$ cat src/rtl/fm_demod_pkg.sv
// rtl/fm_demod_pkg.sv - shared types and constants for the FM frequency estimator
package fm_demod_pkg;

    typedef enum logic {
        SYNC = 1'b0,
        RUN  = 1'b1
    } fsm_state_t;

    localparam int DEF_NBITS_PHASE  = 13;
    localparam int DEF_NBITS_WINDOW = 10;
    localparam int SHIFT            = DEF_NBITS_PHASE - DEF_NBITS_WINDOW;

    localparam logic signed [31:0] DEF_HYST = 32'sd4096;

endpackage

$ cat src/rtl/zc_detect.sv
// rtl/zc_detect.sv - rising zero-crossing detector with symmetric hysteresis
module zc_detect
    import fm_demod_pkg::*;
#(
    parameter logic signed [31:0] HYST = DEF_HYST
) (
    input  logic               clock,
    input  logic               reset,
    input  logic               enableclk,
    input  logic               clear,
    input  logic signed [31:0] insine,
    output logic               armed,
    output logic               crossing
);

    logic is_low;
    logic is_high;

    assign is_low   = insine < -HYST;
    assign is_high  = insine >= HYST;
    assign crossing = armed & is_high;

    // Low and high thresholds are disjoint, so arming and firing never coincide.
    always_ff @(posedge clock or posedge reset) begin
        if (reset) begin
            armed <= 1'b0;
        end else if (clear) begin
            armed <= 1'b0;
        end else if (enableclk) begin
            if (is_low) begin
                armed <= 1'b1;
            end else if (crossing) begin
                armed <= 1'b0;
            end
        end
    end

endmodule

$ cat src/rtl/fm_freq_estimator.sv
// rtl/fm_freq_estimator.sv - recovers phase increment by gated zero-crossing count
module fm_freq_estimator
    import fm_demod_pkg::*;
#(
    parameter int                 NBITS_PHASE  = DEF_NBITS_PHASE,
    parameter int                 NBITS_WINDOW = DEF_NBITS_WINDOW,
    parameter logic signed [31:0] HYST         = DEF_HYST
) (
    input  logic               clock,
    input  logic               reset,
    input  logic               enableclk,
    input  logic               clear,
    input  logic signed [31:0] insine,
    output logic [31:0]        phaseinc_est,
    output logic               est_valid,
    output logic               locked
);

    localparam int EST_SHIFT = NBITS_PHASE - NBITS_WINDOW;

    fsm_state_t              state;
    fsm_state_t              state_d;
    logic [NBITS_WINDOW-1:0] win_cnt;
    logic [NBITS_WINDOW-1:0] win_cnt_d;
    logic [NBITS_WINDOW-1:0] xcnt;
    logic [NBITS_WINDOW-1:0] xcnt_d;
    logic [NBITS_WINDOW:0]   final_cnt;
    logic [31:0]             est_d;
    logic                    window_end;
    logic                    sync_hit;
    logic                    armed;
    logic                    crossing;

    zc_detect #(
        .HYST (HYST)
    ) u_zc_detect (
        .clock     (clock),
        .reset     (reset),
        .enableclk (enableclk),
        .clear     (clear),
        .insine    (insine),
        .armed     (armed),
        .crossing  (crossing)
    );

    assign sync_hit  = insine < -HYST;
    // A crossing on the closing sample still belongs to the window being reported.
    assign final_cnt = {1'b0, xcnt} + {{NBITS_WINDOW{1'b0}}, crossing};
    assign est_d     = 32'(final_cnt) << EST_SHIFT;

    always_comb begin
        state_d    = state;
        win_cnt_d  = win_cnt;
        xcnt_d     = xcnt;
        window_end = 1'b0;
        case (state)
            SYNC: begin
                // The arming sample is sample 0, so the counter restarts at 1.
                if (sync_hit) begin
                    state_d   = RUN;
                    win_cnt_d = {{(NBITS_WINDOW-1){1'b0}}, 1'b1};
                end
            end
            RUN: begin
                win_cnt_d = win_cnt + 1'b1;
                if (win_cnt == {NBITS_WINDOW{1'b1}}) begin
                    window_end = 1'b1;
                    xcnt_d     = '0;
                end else if (crossing) begin
                    xcnt_d = xcnt + 1'b1;
                end
            end
            default: state_d = SYNC;
        endcase
    end

    always_ff @(posedge clock or posedge reset) begin
        if (reset) begin
            state        <= SYNC;
            win_cnt      <= '0;
            xcnt         <= '0;
            phaseinc_est <= '0;
            est_valid    <= 1'b0;
            locked       <= 1'b0;
        end else begin
            est_valid <= 1'b0;
            if (clear) begin
                state   <= SYNC;
                win_cnt <= '0;
                xcnt    <= '0;
                locked  <= 1'b0;
            end else if (enableclk) begin
                state   <= state_d;
                win_cnt <= win_cnt_d;
                xcnt    <= xcnt_d;
                if (window_end) begin
                    phaseinc_est <= est_d;
                    est_valid    <= 1'b1;
                    locked       <= 1'b1;
                end
            end
        end
    end

endmodule

$ cat config.mk
export PLATFORM = ihp-sg13g2
export DESIGN_NAME = fm_freq_estimator
export DESIGN_NICKNAME = d
export VERILOG_FILES = /design/src/rtl/fm_demod_pkg.sv /design/src/rtl/zc_detect.sv /design/src/rtl/fm_freq_estimator.sv
export SDC_FILE = /design/constraint.sdc
export NUM_CORES = 1
export LEC_CHECK = 0
export BUFFER_PORTS_ARGS = -buffer_cell sg13g2_buf_2
export CAP_MARGIN = 20
export CORE_MARGIN = 24
export CORE_UTILIZATION = 58
export CTS_CLUSTER_DIAMETER = 30
export DETAILED_ROUTE_END_ITERATION = 10
export PLACE_DENSITY = 0.88
export SYNTH_ARGS = -nofsm -noshare
export SYNTH_HDL_FRONTEND = slang
export SYNTH_SLANG_ARGS = --single-unit
$ cat constraint.sdc
create_clock -name clock -period 3 [get_ports clock]
set_input_delay 0.6 -clock clock [delete_from_list [all_inputs] [get_ports clock]]
set_output_delay 0.6 -clock clock [all_outputs]
set_load 0.03 [all_outputs]
$ cat ihp-sg13g2_excerpts/config.mk
# Excerpt of ihp-sg13g2/config.mk
# The design's config.mk overrides what is set with ?=.
export DONT_USE_CELLS += \
sg13g2_lgcp_1 \
sg13g2_sighold \
sg13g2_slgcp_1 \
sg13g2_dfrbp_2
export MIN_ROUTING_LAYER    ?= Metal2
export MAX_ROUTING_LAYER    ?= Metal5
$ cat ihp-sg13g2_excerpts/tech.lef
# Excerpt of ihp-sg13g2/lef/sg13g2_tech.lef
LAYER Metal2
  TYPE ROUTING ;
  DIRECTION VERTICAL ;
  PITCH 0.48 ;
  WIDTH 0.20 ;
END Metal2
LAYER Metal3
  TYPE ROUTING ;
  DIRECTION HORIZONTAL ;
  PITCH 0.42 ;
  WIDTH 0.20 ;
END Metal3
LAYER Metal4
  TYPE ROUTING ;
  DIRECTION VERTICAL ;
  PITCH 0.48 ;
  WIDTH 0.20 ;
END Metal4
LAYER Metal5
  TYPE ROUTING ;
  DIRECTION HORIZONTAL ;
  PITCH 0.42 ;
  WIDTH 0.20 ;
END Metal5
# Excerpt of ihp-sg13g2/lef/sg13g2_stdcell.lef
SITE CoreSite
  CLASS CORE ;
  SIZE 0.48 BY 3.78 ;
END CoreSite
$ cat ihp-sg13g2_excerpts/setRC.tcl
# Excerpt of ihp-sg13g2/setRC.tcl
# kohm/um and pF/um, for estimates until the routed wires are extracted.
set_layer_rc -layer Metal2 -resistance 2.53519E-03 -capacitance 1.69121E-04
set_layer_rc -layer Metal3 -resistance 1.54329E-03 -capacitance 1.82832E-04
set_layer_rc -layer Metal4 -resistance 6.31424E-04 -capacitance 1.66454E-04
set_layer_rc -layer Metal5 -resistance 6.84051E-04 -capacitance 8.57431E-05
set_wire_rc -signal -resistance 2.07259E-03 -capacitance 1.73072E-04
set_wire_rc -clock -resistance 2.48603E-03 -capacitance 1.44812E-04
$ cat ihp-sg13g2_excerpts/cells.lib
/* Parts of the Liberty data used for synthesis and timing (excerpt, values as in the source). It
   holds, for a selection of cell families, the type with the most total area after synthesis of the
   first run. It also covers part of the worst setup path after layout of the first run. Some of
   that path's arcs have their delay table, in full. Other cells, attributes and tables are omitted.
   */
/* ihp-sg13g2/lib/sg13g2_stdcell_typ_1p20V_25C.lib */
library (sg13g2_stdcell_typ_1p20V_25C) {
  delay_model : table_lookup;
  capacitive_load_unit (1,pf);
  leakage_power_unit : "1pW";
  time_unit : "1ns";
  voltage_unit : "1V";
  nom_temperature : 25;
  nom_voltage : 1.2;
  operating_conditions (sg13g2_stdcell_typ_1p20V_25C) {
    process : 1;
    temperature : 25;
    voltage : 1.2;
  }
  lu_table_template (TIMING_DELAY_7x7ds1) {
    variable_1 : input_net_transition;
    variable_2 : total_output_net_capacitance;
  }
  cell (sg13g2_dfrbpq_1) {
    area : 48.9888;
    cell_leakage_power : 510.516;
    pin (Q) {
      direction : "output";
      function : "IQ";
    }
    pin (CLK) {
      direction : "input";
      capacitance : 0.00276968;
    }
    pin (D) {
      direction : "input";
      capacitance : 0.00141962;
    }
    pin (RESET_B) {
      direction : "input";
      capacitance : 0.00508666;
    }
    ff (IQ,IQN) {
      clear : "RESET_B'";
      clocked_on : "CLK";
      next_state : "D";
    }
  }
  cell (sg13g2_nand3_1) {
    area : 9.072;
    cell_leakage_power : 87.1848;
    pin (Y) {
      direction : "output";
      function : "!(A*B*C)";
    }
    pin (A) {
      direction : "input";
      capacitance : 0.00287977;
    }
    pin (B) {
      direction : "input";
      capacitance : 0.00300949;
    }
    pin (C) {
      direction : "input";
      capacitance : 0.00297917;
    }
  }
  cell (sg13g2_nand4_1) {
    area : 10.8864;
    pin (Y) {
      direction : "output";
      function : "!(A*B*C*D)";
      timing () {
        related_pin : "B";
        timing_sense : negative_unate;
        timing_type : combinational;
        cell_fall (TIMING_DELAY_7x7ds1) {
          index_1 ("0.0186, 0.0966, 0.174, 0.3294, 0.6408, 1.263, 2.5074");
          index_2 ("0.001, 0.0234, 0.039, 0.0648, 0.108, 0.18, 0.3");
          values ( \
            "0.0712232, 0.249198, 0.371532, 0.573904, 0.912287, 1.4768, 2.41725", \
            "0.0971045, 0.281225, 0.404159, 0.607289, 0.945852, 1.51009, 2.45048", \
            "0.115536, 0.311595, 0.435433, 0.638403, 0.97753, 1.54208, 2.48256", \
            "0.142168, 0.366828, 0.495835, 0.701153, 1.0408, 1.60588, 2.54714", \
            "0.179651, 0.458491, 0.602686, 0.821321, 1.16821, 1.73442, 2.67545", \
            "0.235331, 0.597597, 0.774187, 1.02576, 1.4034, 1.98936, 2.93715", \
            "0.322433, 0.80121, 1.02814, 1.34115, 1.78887, 2.44142, 3.4374" \
          );
        }
      }
    }
    pin (A) {
      direction : "input";
      capacitance : 0.00287103;
    }
    pin (B) {
      direction : "input";
      capacitance : 0.00301034;
    }
    pin (C) {
      direction : "input";
      capacitance : 0.00302907;
    }
    pin (D) {
      direction : "input";
      capacitance : 0.00299934;
    }
  }
  cell (sg13g2_o21ai_1) {
    area : 9.072;
    cell_leakage_power : 126.64;
    pin (Y) {
      direction : "output";
      function : "!((A1+A2)*B1)";
    }
    pin (A1) {
      direction : "input";
      capacitance : 0.00337155;
    }
    pin (A2) {
      direction : "input";
      capacitance : 0.0033406;
    }
    pin (B1) {
      direction : "input";
      capacitance : 0.00320963;
    }
  }
  cell (sg13g2_xor2_1) {
    area : 14.5152;
    pin (X) {
      direction : "output";
      function : "(A^B)";
      timing () {
        related_pin : "B";
        timing_sense : non_unate;
        timing_type : combinational;
        cell_fall (TIMING_DELAY_7x7ds1) {
          index_1 ("0.0186, 0.0966, 0.174, 0.3294, 0.6408, 1.263, 2.5074");
          index_2 ("0.001, 0.0234, 0.039, 0.0648, 0.108, 0.18, 0.3");
          values ( \
            "0.0390439, 0.134151, 0.198205, 0.303748, 0.480365, 0.773857, 1.26301", \
            "0.0684126, 0.17613, 0.240803, 0.346388, 0.522808, 0.816893, 1.30572", \
            "0.0867431, 0.213214, 0.281447, 0.388427, 0.564772, 0.858433, 1.34786", \
            "0.112062, 0.271723, 0.351199, 0.467295, 0.648004, 0.941623, 1.43073", \
            "0.147339, 0.359064, 0.459297, 0.598626, 0.801712, 1.10883, 1.59943", \
            "0.194701, 0.483622, 0.61506, 0.7963, 1.04607, 1.40215, 1.92881", \
            "0.256981, 0.650146, 0.832873, 1.07507, 1.40595, 1.85558, 2.48411" \
          );
        }
      }
    }
    pin (A) {
      direction : "input";
      capacitance : 0.00574527;
    }
    pin (B) {
      direction : "input";
      capacitance : 0.00513561;
    }
  }
}
# After elaboration in Yosys (flattened, before gate mapping)
# Cells that the tools add are included.
word_totals:
  in_bits: 36
  reg_bits: 35
  wordCells: 52
  out_inout_bits: 34
op_classes:
  muxes: 25
  eq_ne: 2
  n_lt_le_gt_ge: 2
  bitwise: 3
  reduce_logical: 10
  n_addsub: 3
ops:
  columns: ["op", "n"]
  rows:
  - ["2-to-1 mux 10 bit", 8]
  - ["greater-or-equal comparator 32 x 14 -> 1 bit (second input constant)", 1]
  - ["less-than comparator 32 x 13 -> 1 bit (second input constant)", 1]
  - ["adder 10 x 1 -> 10 bit (second input constant)", 2]
  - ["case mux 10 bit (2 select lines)", 1]
  - ["2-to-1 mux 1 bit", 16]
  - ["adder 10 x 1 -> 11 bit", 1]
  - ["== test 10 bit (second input constant)", 1]
  - ["AND reduction 2 bit", 3]
  - ["AND reduction 3 bit", 2]
  - ["nonzero test 2 bit", 3]
  - ["nonzero test 3 bit", 2]
  - ["inequality test 3 bit (second input constant)", 1]
  - ["inverter 1 bit", 2]
  - ["bitwise AND 1 bit", 1]

# Longest topological paths before layout
# Gate-level depths: netlist of the first run.
depth:
  ltp_word: 7
  ltp_mapped: 7

# Modules after synthesis
# Synthesis of the first run repeated with hierarchy kept, for this count alone.
hier_totals:
  cells_unflattened: 256
  area_unflattened_um2: 3910.0
modules_own_cells:
  columns: ["module", "area_per_inst_um2", "seq_area_each_um2", "instances", "cells_each"]
  rows:
  - ["fm_freq_estimator", 3608.8, 1665.6, 1, 234]
  - ["zc_detect", 301.2, 49.0, 1, 22]

# Worst setup path before layout of the first run
# No wires, ideal clock.
synth_timing:
  kind: "input port to flip-flop"
  from: "input port insine[13]"
  to: "register phaseinc_est[6]"
  slack_ns: 1.494
  t_arrival_ns: 1.375
  required_time_ns: 2.868
  cell_stages: 7
  path_cell_list: "nor4_1 nand4_1 buf_4 o21ai_1 buf_4 or3_1 nand4_1"
synth_via:
  elab_chain_len: 3
synth_rtl:
  columns: ["item", "line", "text"]
  rows:
  - ["from (decl)", "fm_freq_estimator.sv:13", "input logic signed [31:0] insine,"]
  - ["greater-or-equal comparator 32 x 14 -> 1 bit", "zc_detect.sv:20", "assign is_high = insine >= HYST;"]
  - ["bitwise AND 1 bit", "zc_detect.sv:21", "assign crossing = armed & is_high;"]
  - ["adder 10 x 1 -> 11 bit", "fm_freq_estimator.sv:48", "assign final_cnt = {1'b0, xcnt} + {{NBITS_WINDOW{1'b0}}, crossing};"]
  - ["to (signal assigned)", "fm_freq_estimator.sv:97", "phaseinc_est <= est_d;"]
  - ["to (decl)", "fm_freq_estimator.sv:14", "output logic [31:0] phaseinc_est,"]
# No other way between the ends.
# A chain may end at the register's enable or synchronous reset.

# Final worst setup path of the first run
layout_timing:
  from: "input port insine[17]"
  to: "register phaseinc_est[4]"
# The elaborated chain is that of the path after synthesis.

# The excerpt's cells in the synthesized netlist of the first run
synth_cell_usage:
  columns: ["cell", "n", "area_um2"]
  rows:
  - ["dfrbpq_1", 35, 1714.6]
  - ["nand3_1", 29, 263.1]
  - ["o21ai_1", 24, 217.7]
  - ["nand4_1", 14, 152.4]
  - ["xor2_1", 4, 58.1]
  - ["types not in the excerpt (28)", 183, 1714.6]
  - ["total", 289, 4120.5]

# Worst setup path after layout of the first run, arc by arc
# With extracted wires. A load is pins plus wire; the timer also models wire resistance, so a delay can differ from the table's value at that load.
layout_launch:
  kind: "input port to flip-flop"
  port_arrival_ns: 0.6000
layout_arcs:
  columns: ["cell", "arc", "edge_in_out", "wire_delay_in_ns", "input_transition_ns", "fanout", "output_load_pF", "cell_delay_ns"]
  rows:
  - ["buf_2", "A -> X", "fall -> fall", 0.0001, 0.0002, 2, 0.0089, 0.0630]
  - ["nor4_1", "A -> Y", "fall -> rise", 0.0001, 0.0258, 1, 0.0108, 0.2354]
  - ["nand4_1", "B -> Y", "rise -> fall", 0.0002, 0.2316, 5, 0.0256, 0.3492]
  - ["buf_1", "A -> X", "fall -> fall", 0.0005, 0.3137, 6, 0.0229, 0.1900]
  - ["o21ai_1", "A2 -> Y", "fall -> rise", 0.0001, 0.0822, 3, 0.0169, 0.1979]
  - ["xor2_1", "B -> X", "rise -> fall", 0.0001, 0.1973, 1, 0.0109, 0.1486]
  - ["o21ai_1", "A2 -> Y", "fall -> rise", 0.0002, 0.1076, 1, 0.0037, 0.1105]
layout_capture:
  t_arrival_ns: 1.8961
  required_time_ns: 3.0804
  slack_ns: 1.1843

==> results.yml, run 1 <==
detailed_routing:
  ant_nets: 0
  wl_metal4_microns: 389
  drt_iter0_drc: 158
  drc: 0
  wl_metal2_microns: 3797
  firstDrtPassIters: 4
  wirelength_microns: 8274
  wl_per_cell_microns: 23.98
  vias: 2196
  dr_wl_metal3_microns: 4032
  vias_per_cell: 6.365
floorplan:
  row_count: 21
  die_h_microns: 132.3
  io_pins: 70
  die_x_microns: 132.3
  core-area_sq_um: 6668
  taps: 0
  fp.dieArea_sq_um: 17500
  initial_core_util_pct: 61.80
clock_network:
  cts_buffers: 9
  cts_tree: "built"
  clockBufferDepth: 2
  cts_setup_buffers: 0
  insertion_delay_ns: 0.22
  holdBufCountCts: 0
  clk_pin_slew_worst_paths_ns: 0.04
  clock-sinks: 35
  cts_resized: 0
  clockRootBuffer: "buf_4"
  h-tree-depth: 3
layout:
  final_common_cell: "buf_2"
  n_antenna_cell: 0
  drive_above_1_share_pct: 14.78
  final_nets: 378
  final_cell_mix: "buf_2 (36), dfrbpq_1 (35), nand3_1 (29)"
  fin_cells: 345
  area_delta_synth_final_pct: 12.07
setup_path:
  r2r-start: "state"
  critPathCapture: "phaseinc_est[4]"
  reg2reg_slack_ns: 1.63
  endpoint_kind: "flip-flop"
  required_ns: 3.08
  cp-start-kind: "input pin"
  critical-path-slowest-cell: "nand4_1"
  critPathKind: "in2reg"
  cp_max_fo: 6
  critPathLaunch: "insine[17]"
  critPathArrivalTime_ns: 1.90
  crit_top_cell: "o21ai_1"
  slowest_delay_ns: 0.35
  r2r-end: "phaseinc_est[13]"
  r2r_cells: 6
  path_cells: "buf_2 > nor4_1 > nand4_1 > buf_1 > o21ai_1 > xor2_1 > o21ai_1"
placed_design:
  dpl.cell_count: 331
  dp_hpwl_microns: 6532
  gp_congestion: 0.5783
  port_buffers: 36
yosys:
  synth_area_sq_um: 4121
  yosysSeqAreaShare_pct: 41.61
  yosysTopAreaCell: "dfrbpq_1"
  synthTopCellsByArea: "dfrbpq_1 (42%), nand3_1 (6.4%), o21ai_1 (5.3%)"
  synth.distinct_cells: 33
  synth_top_area_share_pct: 41.61
  yosysWarnings: 1
  syn_area_per_cell_sq_um: 14.26
  synth_seq_cells: 35
  syn_inst: 289
job:
  drv_cap: 0
sta:
  fin_setup_tns_ns: 0
  fin_crit_sh_pct: 60.52
  min_period_ns: 1.816
  finalSetupViolCount: 0
  fmax_ghz: 0.5508
  rsz0062_at_grt: "false"
  drv_fanout: 0
  worstMarginPinSlew_ns: 0.3830
  maxSlewHeadroom_pct: 84.73
  final-hold-violation-count: 0
  slew_violations: 0
  skew_ns: 0.004339
grt:
  grt_first_pass_wirelength_microns: 13290
  grt_max_degree: 9
  gr-total-overflow: 0
  grt_antenna_before_repair: 0
  grt_pass1_vias: 2184
  grtUsageTotal_pct: 6.737
worst_hold_path:
  min_path_type: "reg2reg"
  hold_start: "phaseinc_est[10]"
  worstHoldPathCells: 2
outcome:
  status: "completed"
pwr:
  fin_total_pwr_mw: 0.9619
  power_density_nw_per_um2: 208.3
  p_leak_nw: 149.1
  vdd_drop_max_v: 0.002096
[layer usage]
metal / track usage [%] / vias up / share of wire (%)
Metal4: 0 / 6 / 4.7
Metal1: - / 1124 / -
Metal2: 16.60 / 989 / 46
Metal5: 0 / - / 0.66
Metal3: 10.97 / 77 / 49
[how the worst min path moves through the flow]
| stage | endpoint | slack (ns) |
|---|---|---|
| global placement | phaseinc_est[9] | 0.27 |
| floorplan | xcnt[5] | 0.29 |
| global route | phaseinc_est[9] | 0.30 |
| CTS | phaseinc_est[3] | 0.29 |
| finish | phaseinc_est[10] | 0.28 |
| detailed placement | phaseinc_est[3] | 0.28 |
[through the flow]
step	hold slack (ns)	cell area, sq um	worst slack [ns]	util [%]
floorplan	0.2872	4266	1.494	-
global placement	0.2728	4460	1.047	66.88
detailed placement	0.2776	4460	0.9826	66.88
CTS	0.2889	4618	1.221	69.25
global route	0.3023	4618	1.066	69.25
finish	0.2850	4618	1.184	69.25
[layout make-up]
type	count	area, sq um
multi-input cells	210	2072
fillers	326	2050
flip-flops and latches	35	1715
repair buffers	56	471.7
tie cells	21	152.4
clock buffers	9	130.6
inverters	9	48.99
clock inverters	5	27.22
[worst max-delay path: cells and delay by family]
kind | cells | cell delay, ns
buffers and inverters | 2 | 0.25
and+or+nand+nor | 2 | 0.59
AOI/OAI and AO/OA | 2 | 0.31
xor gates and xnor gates | 1 | 0.15
[flip-flops by register name, summed over array words and instances, names as in the netlist]
signal,count
phaseinc_est,11
win_cnt,10
xcnt,10
est_valid,1
locked,1
state,1
u_zc_detect.armed,1
[synthesized netlist by cell type]
library cell,n
buf_4,4
nor2_2,2
nand3_1,29
or4_1,3
buf_1,29
nor3_1,12
buf_2,1
nand3b_1,7
dfrbpq_1,35
and3_1,2
nand2b_1,15
inv_1,9
a221oi_1,1
or3_1,6
a21o_1,1
nor3_2,2
o21ai_1,24
a21oi_1,23
xnor2_1,1
nor2_1,11
mux2_1,4
or2_2,1
or2_1,5
nor4_2,1
nor2b_1,4
xor2_1,4
and4_1,1
a22oi_1,1
nand2_1,22
nor4_1,10
nand4_1,14
and2_1,4
tielo,1
[power by group]
part	total, mW	switching [mW]	internal (mW)
sequential	0.657	0.0101	0.647
clock	0.223	0.108	0.115
combinational	0.0817	0.0551	0.0266
[kinds of logic (layout without fill, tap and decap cells)]
logic type | after synthesis | after routing | share of synthesized area [%]
buffers and inverters | 43 | 79 | 7.926
DFF | 35 | 35 | 41.61
and+or+nand+nor | 151 | 151 | 35.49
muxes | 4 | 4 | 1.761
xor gates and xnor gates | 5 | 5 | 1.761
AOI/OAI and AO/OA | 50 | 50 | 11.27
other | 1 | 21 | 0.1761
No activity file was read; power rests on OpenSTA's default activity.
==> inputs of run 2 (changes only) <==
--- a/config.mk
+++ b/config.mk
@@ -5,13 +5,14 @@
 export SDC_FILE = /design/constraint.sdc
 export NUM_CORES = 1
 export LEC_CHECK = 0
+export ABC_AREA = 1
 export BUFFER_PORTS_ARGS = -buffer_cell sg13g2_buf_2
 export CAP_MARGIN = 20
 export CORE_MARGIN = 24
-export CORE_UTILIZATION = 58
+export CORE_UTILIZATION = 53
 export CTS_CLUSTER_DIAMETER = 30
 export DETAILED_ROUTE_END_ITERATION = 10
-export PLACE_DENSITY = 0.88
+export PLACE_DENSITY = 0.82
 export SYNTH_ARGS = -nofsm -noshare
 export SYNTH_HDL_FRONTEND = slang
 export SYNTH_SLANG_ARGS = --single-unit
==> constraint.sdc (replaced) <==
create_clock -name clock -period 1.7 [get_ports clock]
set_input_delay 0.34 -clock clock [delete_from_list [all_inputs] [get_ports clock]]
set_output_delay 0.34 -clock clock [all_outputs]
set_load 0.03 [all_outputs]
==> results.yml, run 2 <==
outcome:
  status: "completed"
sta:
  drv_fanout: 0
  rsz0062_at_grt: "false"
  min_period_ns: 1.495
  skew_ns: 0.009915
  finalSetupViolCount: 0
  slew_violations: 0
  final-hold-violation-count: 0
  fin_crit_sh_pct: 87.93
  fin_setup_tns_ns: 0
  worstMarginPinSlew_ns: 0.2155
  whs_ns: 0.2919
  fmax_ghz: 0.6690
  maxSlewHeadroom_pct: 91.41
placed_design:
  dp_hpwl_microns: 5595
  gp_congestion: 0.5654
  port_buffers: 36
layout:
  final_common_cell: "nand2_1"
  area_delta_synth_final_pct: 14.33
  n_antenna_cell: 0
  top_regs: "phaseinc_est x11, win_cnt x10, xcnt x10"
  final_nets: 379
  final_cell_mix: "nand2_1 (68), buf_2 (37), nor2_1 (36)"
  drive_above_1_share_pct: 17.05
  n_fill_cell: 355
  largest_reg_flops: 11
  max_flop_register: "phaseinc_est"
clock_network:
  h-tree-depth: 3
  cts_tree: "built"
  clock-sinks: 35
  clk_pin_slew_worst_paths_ns: 0.04
  clockBufferDepth: 2
  cts_buffers: 9
  insertion_delay_ns: 0.22
  clockRootBuffer: "buf_4"
  holdBufCountCts: 0
detailed_routing:
  drt_iter0_drc: 101
  drc: 0
  wl_per_cell_microns: 19.61
  vias: 1784
  routed.top_layer: "Metal4"
  wl_metal2_microns: 3156
  firstDrtPassIters: 4
  dr_wl_metal3_microns: 3559
  vias_per_cell: 5.156
  wl_metal4_microns: 70
  wirelength_microns: 6786
  ant_nets: 0
pwr:
  vdd_drop_max_v: 0.003581
  fin_total_pwr_mw: 1.667
  power_density_nw_per_um2: 385.0
  p_leak_nw: 165.1
floorplan:
  die_x_microns: 132.5
  initial_core_util_pct: 56.47
  die_h_microns: 132.5
  row_count: 21
  core-area_sq_um: 6706
  taps: 0
  io_pins: 70
  fp.dieArea_sq_um: 17560
setup_path:
  required_ns: 1.79
  path_cells: "nand2_2 > nor3_2 > nand3_1 > nor3_2 > nand3_1 > nor2b_2 > buf_1 > nor2_1 > a21oi_1"
  cp_max_fo: 5
  cp-start-kind: "flip-flop"
  critPathKind: "reg2reg"
  cp_top_family: "simple AND/OR/NAND/NOR gates"
  critical-path-slowest-cell: "dfrbpq_1"
  slowest_delay_ns: 0.22
  endpoint_kind: "flip-flop"
  worst-path-buf-inv: 1
  critPathArrivalTime_ns: 1.58
grt:
  grt_max_degree: 9
  grt_antenna_before_repair: 0
  grtUsageTotal_pct: 5.329
  grt_pass1_vias: 1741
  grt_first_pass_wirelength_microns: 10400
  gr-total-overflow: 0
yosys:
  syn_inst: 286
  yosysSeqAreaShare_pct: 45.28
  syn_area_per_cell_sq_um: 13.24
  synthTopCellsByArea: "dfrbpq_1 (45%), nand2_1 (13%), nor2_1 (6.9%)"
  synth_area_sq_um: 3787
  synth_common_cells: "nand2_1 (68), nor2_1 (36), dfrbpq_1 (35)"
  synth_seq_cells: 35
  yosysWarnings: 1
  synth_ff_type: "dfrbpq_1"
  synth.distinct_cells: 27
  synth.most_common_cell: "nand2_1"
  synth_top_area_share_pct: 45.28
  yosysTopAreaCell: "dfrbpq_1"
worst_hold_path:
  min_path_type: "reg2reg"
job:
  drv_cap: 0
==> run 2: changes by cell type in the layout (fill, tap and decap cells not counted), sizes merged, moves of 7 or more <==
cell / before / now
nor2: 13 / 38
inv: 14 / 34
nand2b: 15 / 5
nand4: 14 / 4
nor4: 11 / 0
nand3: 29 / 14
nor2b: 4 / 11
o21ai: 24 / 16
a21oi: 23 / 16
nand2: 22 / 71
==> run 2: area by class of cell <==
cell class	count	area (sq um)	share of cell area [%]
timing repair buffer	50	430.0	9.933
inverter	29	166.9	3.856
multi-input combinational	197	1707	39.44
sequential	35	1715	39.61
clock buffer	9	130.6	3.018
tie	21	152.4	3.521
clock inverter	5	27.22	0.6287
==> run 2: metal layers <==
layer,track usage (%),vias to the layer above
Metal3,9.948,12
Metal4,0,0
Metal1,-,1008
Metal5,0,-
Metal2,11.49,764
==> run 2: power breakdown <==
part           switching (mW)  total, mW  internal [mW]
clock                   0.193      0.396          0.203
combinational          0.0893      0.131         0.0412
sequential             0.0122       1.14           1.13
==> run 2: logic make-up after synthesis <==
| family | after synthesis | synth area share (%) |
|---|---|---|
| other | 1 | 0.1917 |
| AND/OR/NAND/NOR | 154 | 33.01 |
| flip-flops | 35 | 45.28 |
| XOR/XNOR | 9 | 3.450 |
| buffers and inverters | 53 | 9.439 |
| AO/OA/AOI/OAI | 34 | 8.625 |
==> run 2: path summary, 6_finish.rpt <==
| path | start | end | slack, ns | depth (start not counted) |
|---|---|---|---|---|
| max in group asynchronous | reset | xcnt[2] | 0.96 | 3 |
| min in group asynchronous | reset | xcnt[9] | 0.45 | 2 |
| hold / removal | phaseinc_est[13] | phaseinc_est[13] | 0.29 | 2 |
| setup / recovery | win_cnt[0] | phaseinc_est[10] | 0.21 | 9 |
| hold reg to reg | phaseinc_est[13] | phaseinc_est[13] | 0.29 | 2 |
| setup reg to reg | win_cnt[0] | phaseinc_est[10] | 0.21 | 9 |
==> run 2: through the flow <==
step / instance area, sq um / setup slack (ns) / util [%] / instances
after global routing: 4329 / 0.03749 / 64.56 / 346
after detailed placement: 4162 / 0.1614 / 62.07 / 331
final: 4329 / 0.2052 / 64.56 / 346
after floorplan: 3932 / 0.3865 / - / 306
after CTS: 4320 / 0.1458 / 64.42 / 345
after global placement: 4162 / 0.2207 / 62.07 / 331
==> run 2: worst reg2reg max path, stage delays in order, from the launching register on <==
cell and delay [ns]:
dfrbpq_1 0.22, nand2_2 0.08, nor3_2 0.11, nand3_1 0.18, nor3_2 0.12, nand3_1 0.21
nor2b_2 0.15, buf_1 0.17, nor2_1 0.06, a21oi_1 0.07
==> run 2: repair_timing <==
| action | 4_1_cts | 5_1_grt |
|---|---|---|
| resized for setup | 0 | 1 |
| setup buffers | 0 | 1 |
| endpoints found under the setup margin | 0 | 4 |
| endpoints found under the hold margin | 0 | 0 |
==> inputs of run 3 (changes only) <==
--- a/config.mk
+++ b/config.mk
@@ -15,4 +15,5 @@
 export PLACE_DENSITY = 0.82
 export SYNTH_ARGS = -nofsm -noshare
 export SYNTH_HDL_FRONTEND = slang
+export SYNTH_HIERARCHICAL = 1
 export SYNTH_SLANG_ARGS = --single-unit
==> results.yml, run 3 <==
detailed_routing:
  wl_metal2_microns: 3800
  dr_wl_metal3_microns: 3259
  wl_per_cell_microns: 20.47
  drt_iter0_drc: 138
  vias_per_cell: 5.298
  wl_metal4_microns: 147
  firstDrtPassIters: 4
  ant_nets: 0
  drc: 0
  vias: 1865
  wirelength_microns: 7207
sta:
  whs_ns: 0.2647
  worstMarginPinSlew_ns: 0.3662
  slew_violations: 0
  final-hold-violation-count: 0
  drv_fanout: 0
  finalSetupViolCount: 0
  maxSlewHeadroom_pct: 85.40
  min_period_ns: 1.500
  fin_setup_tns_ns: 0
  skew_ns: 0.005321
  fin_ws_ns: 0.1995
  rsz0062_at_grt: "false"
  fmax_ghz: 0.6665
  fin_crit_sh_pct: 88.26
pwr:
  fin_total_pwr_mw: 1.690
  power_density_nw_per_um2: 386.1
  p_leak_nw: 161.3
  vdd_drop_max_v: 0.002108
floorplan:
  fp.dieArea_sq_um: 17630
  row_count: 21
  die_h_microns: 132.8
  io_pins: 70
  die_x_microns: 132.8
  core-area_sq_um: 6706
  taps: 0
  initial_core_util_pct: 56.82
yosys:
  synth_area_sq_um: 3810
  yosysWarnings: 4
  yosysTopAreaCell: "dfrbpq_1"
  synth_ff_type: "dfrbpq_1"
  synth_top_area_share_pct: 45.00
  syn_area_per_cell_sq_um: 13.28
  syn_inst: 287
  synth_common_cells: "nand2_1 (68), dfrbpq_1 (35), nor2_1 (32)"
  synth_seq_cells: 35
  synth.most_common_cell: "nand2_1"
  synth.distinct_cells: 26
  synthTopCellsByArea: "dfrbpq_1 (45%), nand2_1 (13%), nor2_1 (6.1%)"
  yosysSeqAreaShare_pct: 45.00
setup_path:
  cp-start-kind: "flip-flop"
  r2r-start: "win_cnt[0]"
  r2r_cells: 10
  critPathArrivalTime_ns: 1.60
  critPathKind: "reg2reg"
  endpoint_kind: "flip-flop"
  cp_max_fo: 8
  required_ns: 1.80
  reg2reg_slack_ns: 0.20
  r2r-end: "phaseinc_est[7]"
worst_hold_path:
  min_path_type: "in2reg"
  hold_start: "clear"
  worstHoldPathCells: 2
  whs_endpoint: "state"
placed_design:
  post-place-ws_ns: 0.06145
  gp_congestion: 0.5757
  port_buffers: 36
  dp_hpwl_microns: 5829
clock_network:
  insertion_delay_ns: 0.22
  cts_resized: 0
  cts_tree: "built"
  clock-sinks: 35
  cts_buffers: 9
  clockRootBuffer: "buf_4"
  h-tree-depth: 3
  clockBufferDepth: 2
  clk_pin_slew_worst_paths_ns: 0.04
layout:
  post-route-util_pct: 65.26
  top_regs: "phaseinc_est x11, win_cnt x10, xcnt x10"
  final_nets: 385
  area_delta_synth_final_pct: 14.86
  final_cell_mix: "nand2_1 (68), buf_2 (39), dfrbpq_1 (35)"
  final_common_cell: "nand2_1"
  max_flop_register: "phaseinc_est"
  largest_reg_flops: 11
  drive_above_1_share_pct: 17.33
  n_antenna_cell: 0
job:
  drv_cap: 0
grt:
  grt_antenna_before_repair: 0
  grtUsageTotal_pct: 5.907
  grt_max_degree: 9
  gr-total-overflow: 0
  grt_first_pass_wirelength_microns: 11690
  grt_pass1_vias: 1928
outcome:
  status: "completed"
[run 3: changes by cell type in the layout (fill, tap and decap cells not counted), moves of 4 or more]
cell | previous run | this run
a21oi_1 | 14 | 19
buf_1 | 13 | 17
nand2b_1 | 5 | 9
nor2_1 | 36 | 32
nor2_2 | 2 | 8
nor3_1 | 6 | 2
o21ai_1 | 16 | 9
[run 3: critical path, stage by stage, from the launching register on]
cell      delay (ns)
dfrbpq_1        0.25
nand2_2         0.09
nor3_2          0.13
nand3_1         0.14
nor3_2          0.12
nand3_1         0.15
nor2_2          0.15
buf_2           0.16
buf_1           0.11
nor2_1          0.04
a21oi_1         0.05
[run 3: logic make-up after synthesis]
kind of cell	Yosys count	synth area share (%)
AND/OR/NAND/NOR	160	34.81
other	1	0.1905
AO/OA/AOI/OAI	30	7.285
buffers and inverters	53	9.667
XOR/XNOR	8	3.048
flip-flops	35	45.00
[run 3: timing repair]
item | CTS | global route
endpoints found under the setup margin | 0 | 5
hold endpoints to repair | 0 | 0
hold buffers | 0 | 0
setup buffers | 0 | 3
[run 3: cell type report]
class                      count  area (sq um)
fill                         363          2330
multi-input combinational    198          1720
sequential                    35          1715
timing repair buffer          56         477.2
inverter                      28         154.2
tie                           21         152.4
clock buffer                   9         130.6
clock inverter                 5         27.22
[run 3: worst max-delay path by stage]
| stage | from | to | slack, ns | cells after the start |
|---|---|---|---|---|
| CTS | win_cnt[0] | locked | 0.14 | 9 |
| finish | win_cnt[0] | phaseinc_est[7] | 0.20 | 10 |
| global placement | insine[27] | xcnt[0] | 0.10 | 13 |
| global route | win_cnt[0] | phaseinc_est[7] | 0.04 | 10 |
| detailed placement | insine[27] | xcnt[8] | 0.06 | 13 |
| floorplan | insine[13] | phaseinc_est[13] | 0.13 | 12 |
[run 3: where the power goes]
part / switching [mW] / internal, mW
logic: 0.103 / 0.0455
clock network: 0.201 / 0.203
registers: 0.00918 / 1.13
[run 3: layer usage]
layer,up-vias,global-route usage [%],share of wire [%]
Metal5,-,0,0
Metal4,0,0,2.0
Metal3,35,9.384,45
Metal2,809,14.86,53
Metal1,1021,-,-
[run 3: metrics by stage]
step | instances | instance area [sq um]
6_report | 352 | 4376
5_1_grt | 352 | 4376
4_1_cts | 349 | 4355
3_5_place_dp | 335 | 4197
3_3_place_gp | 335 | 4197
2_1_floorplan | 307 | 3955
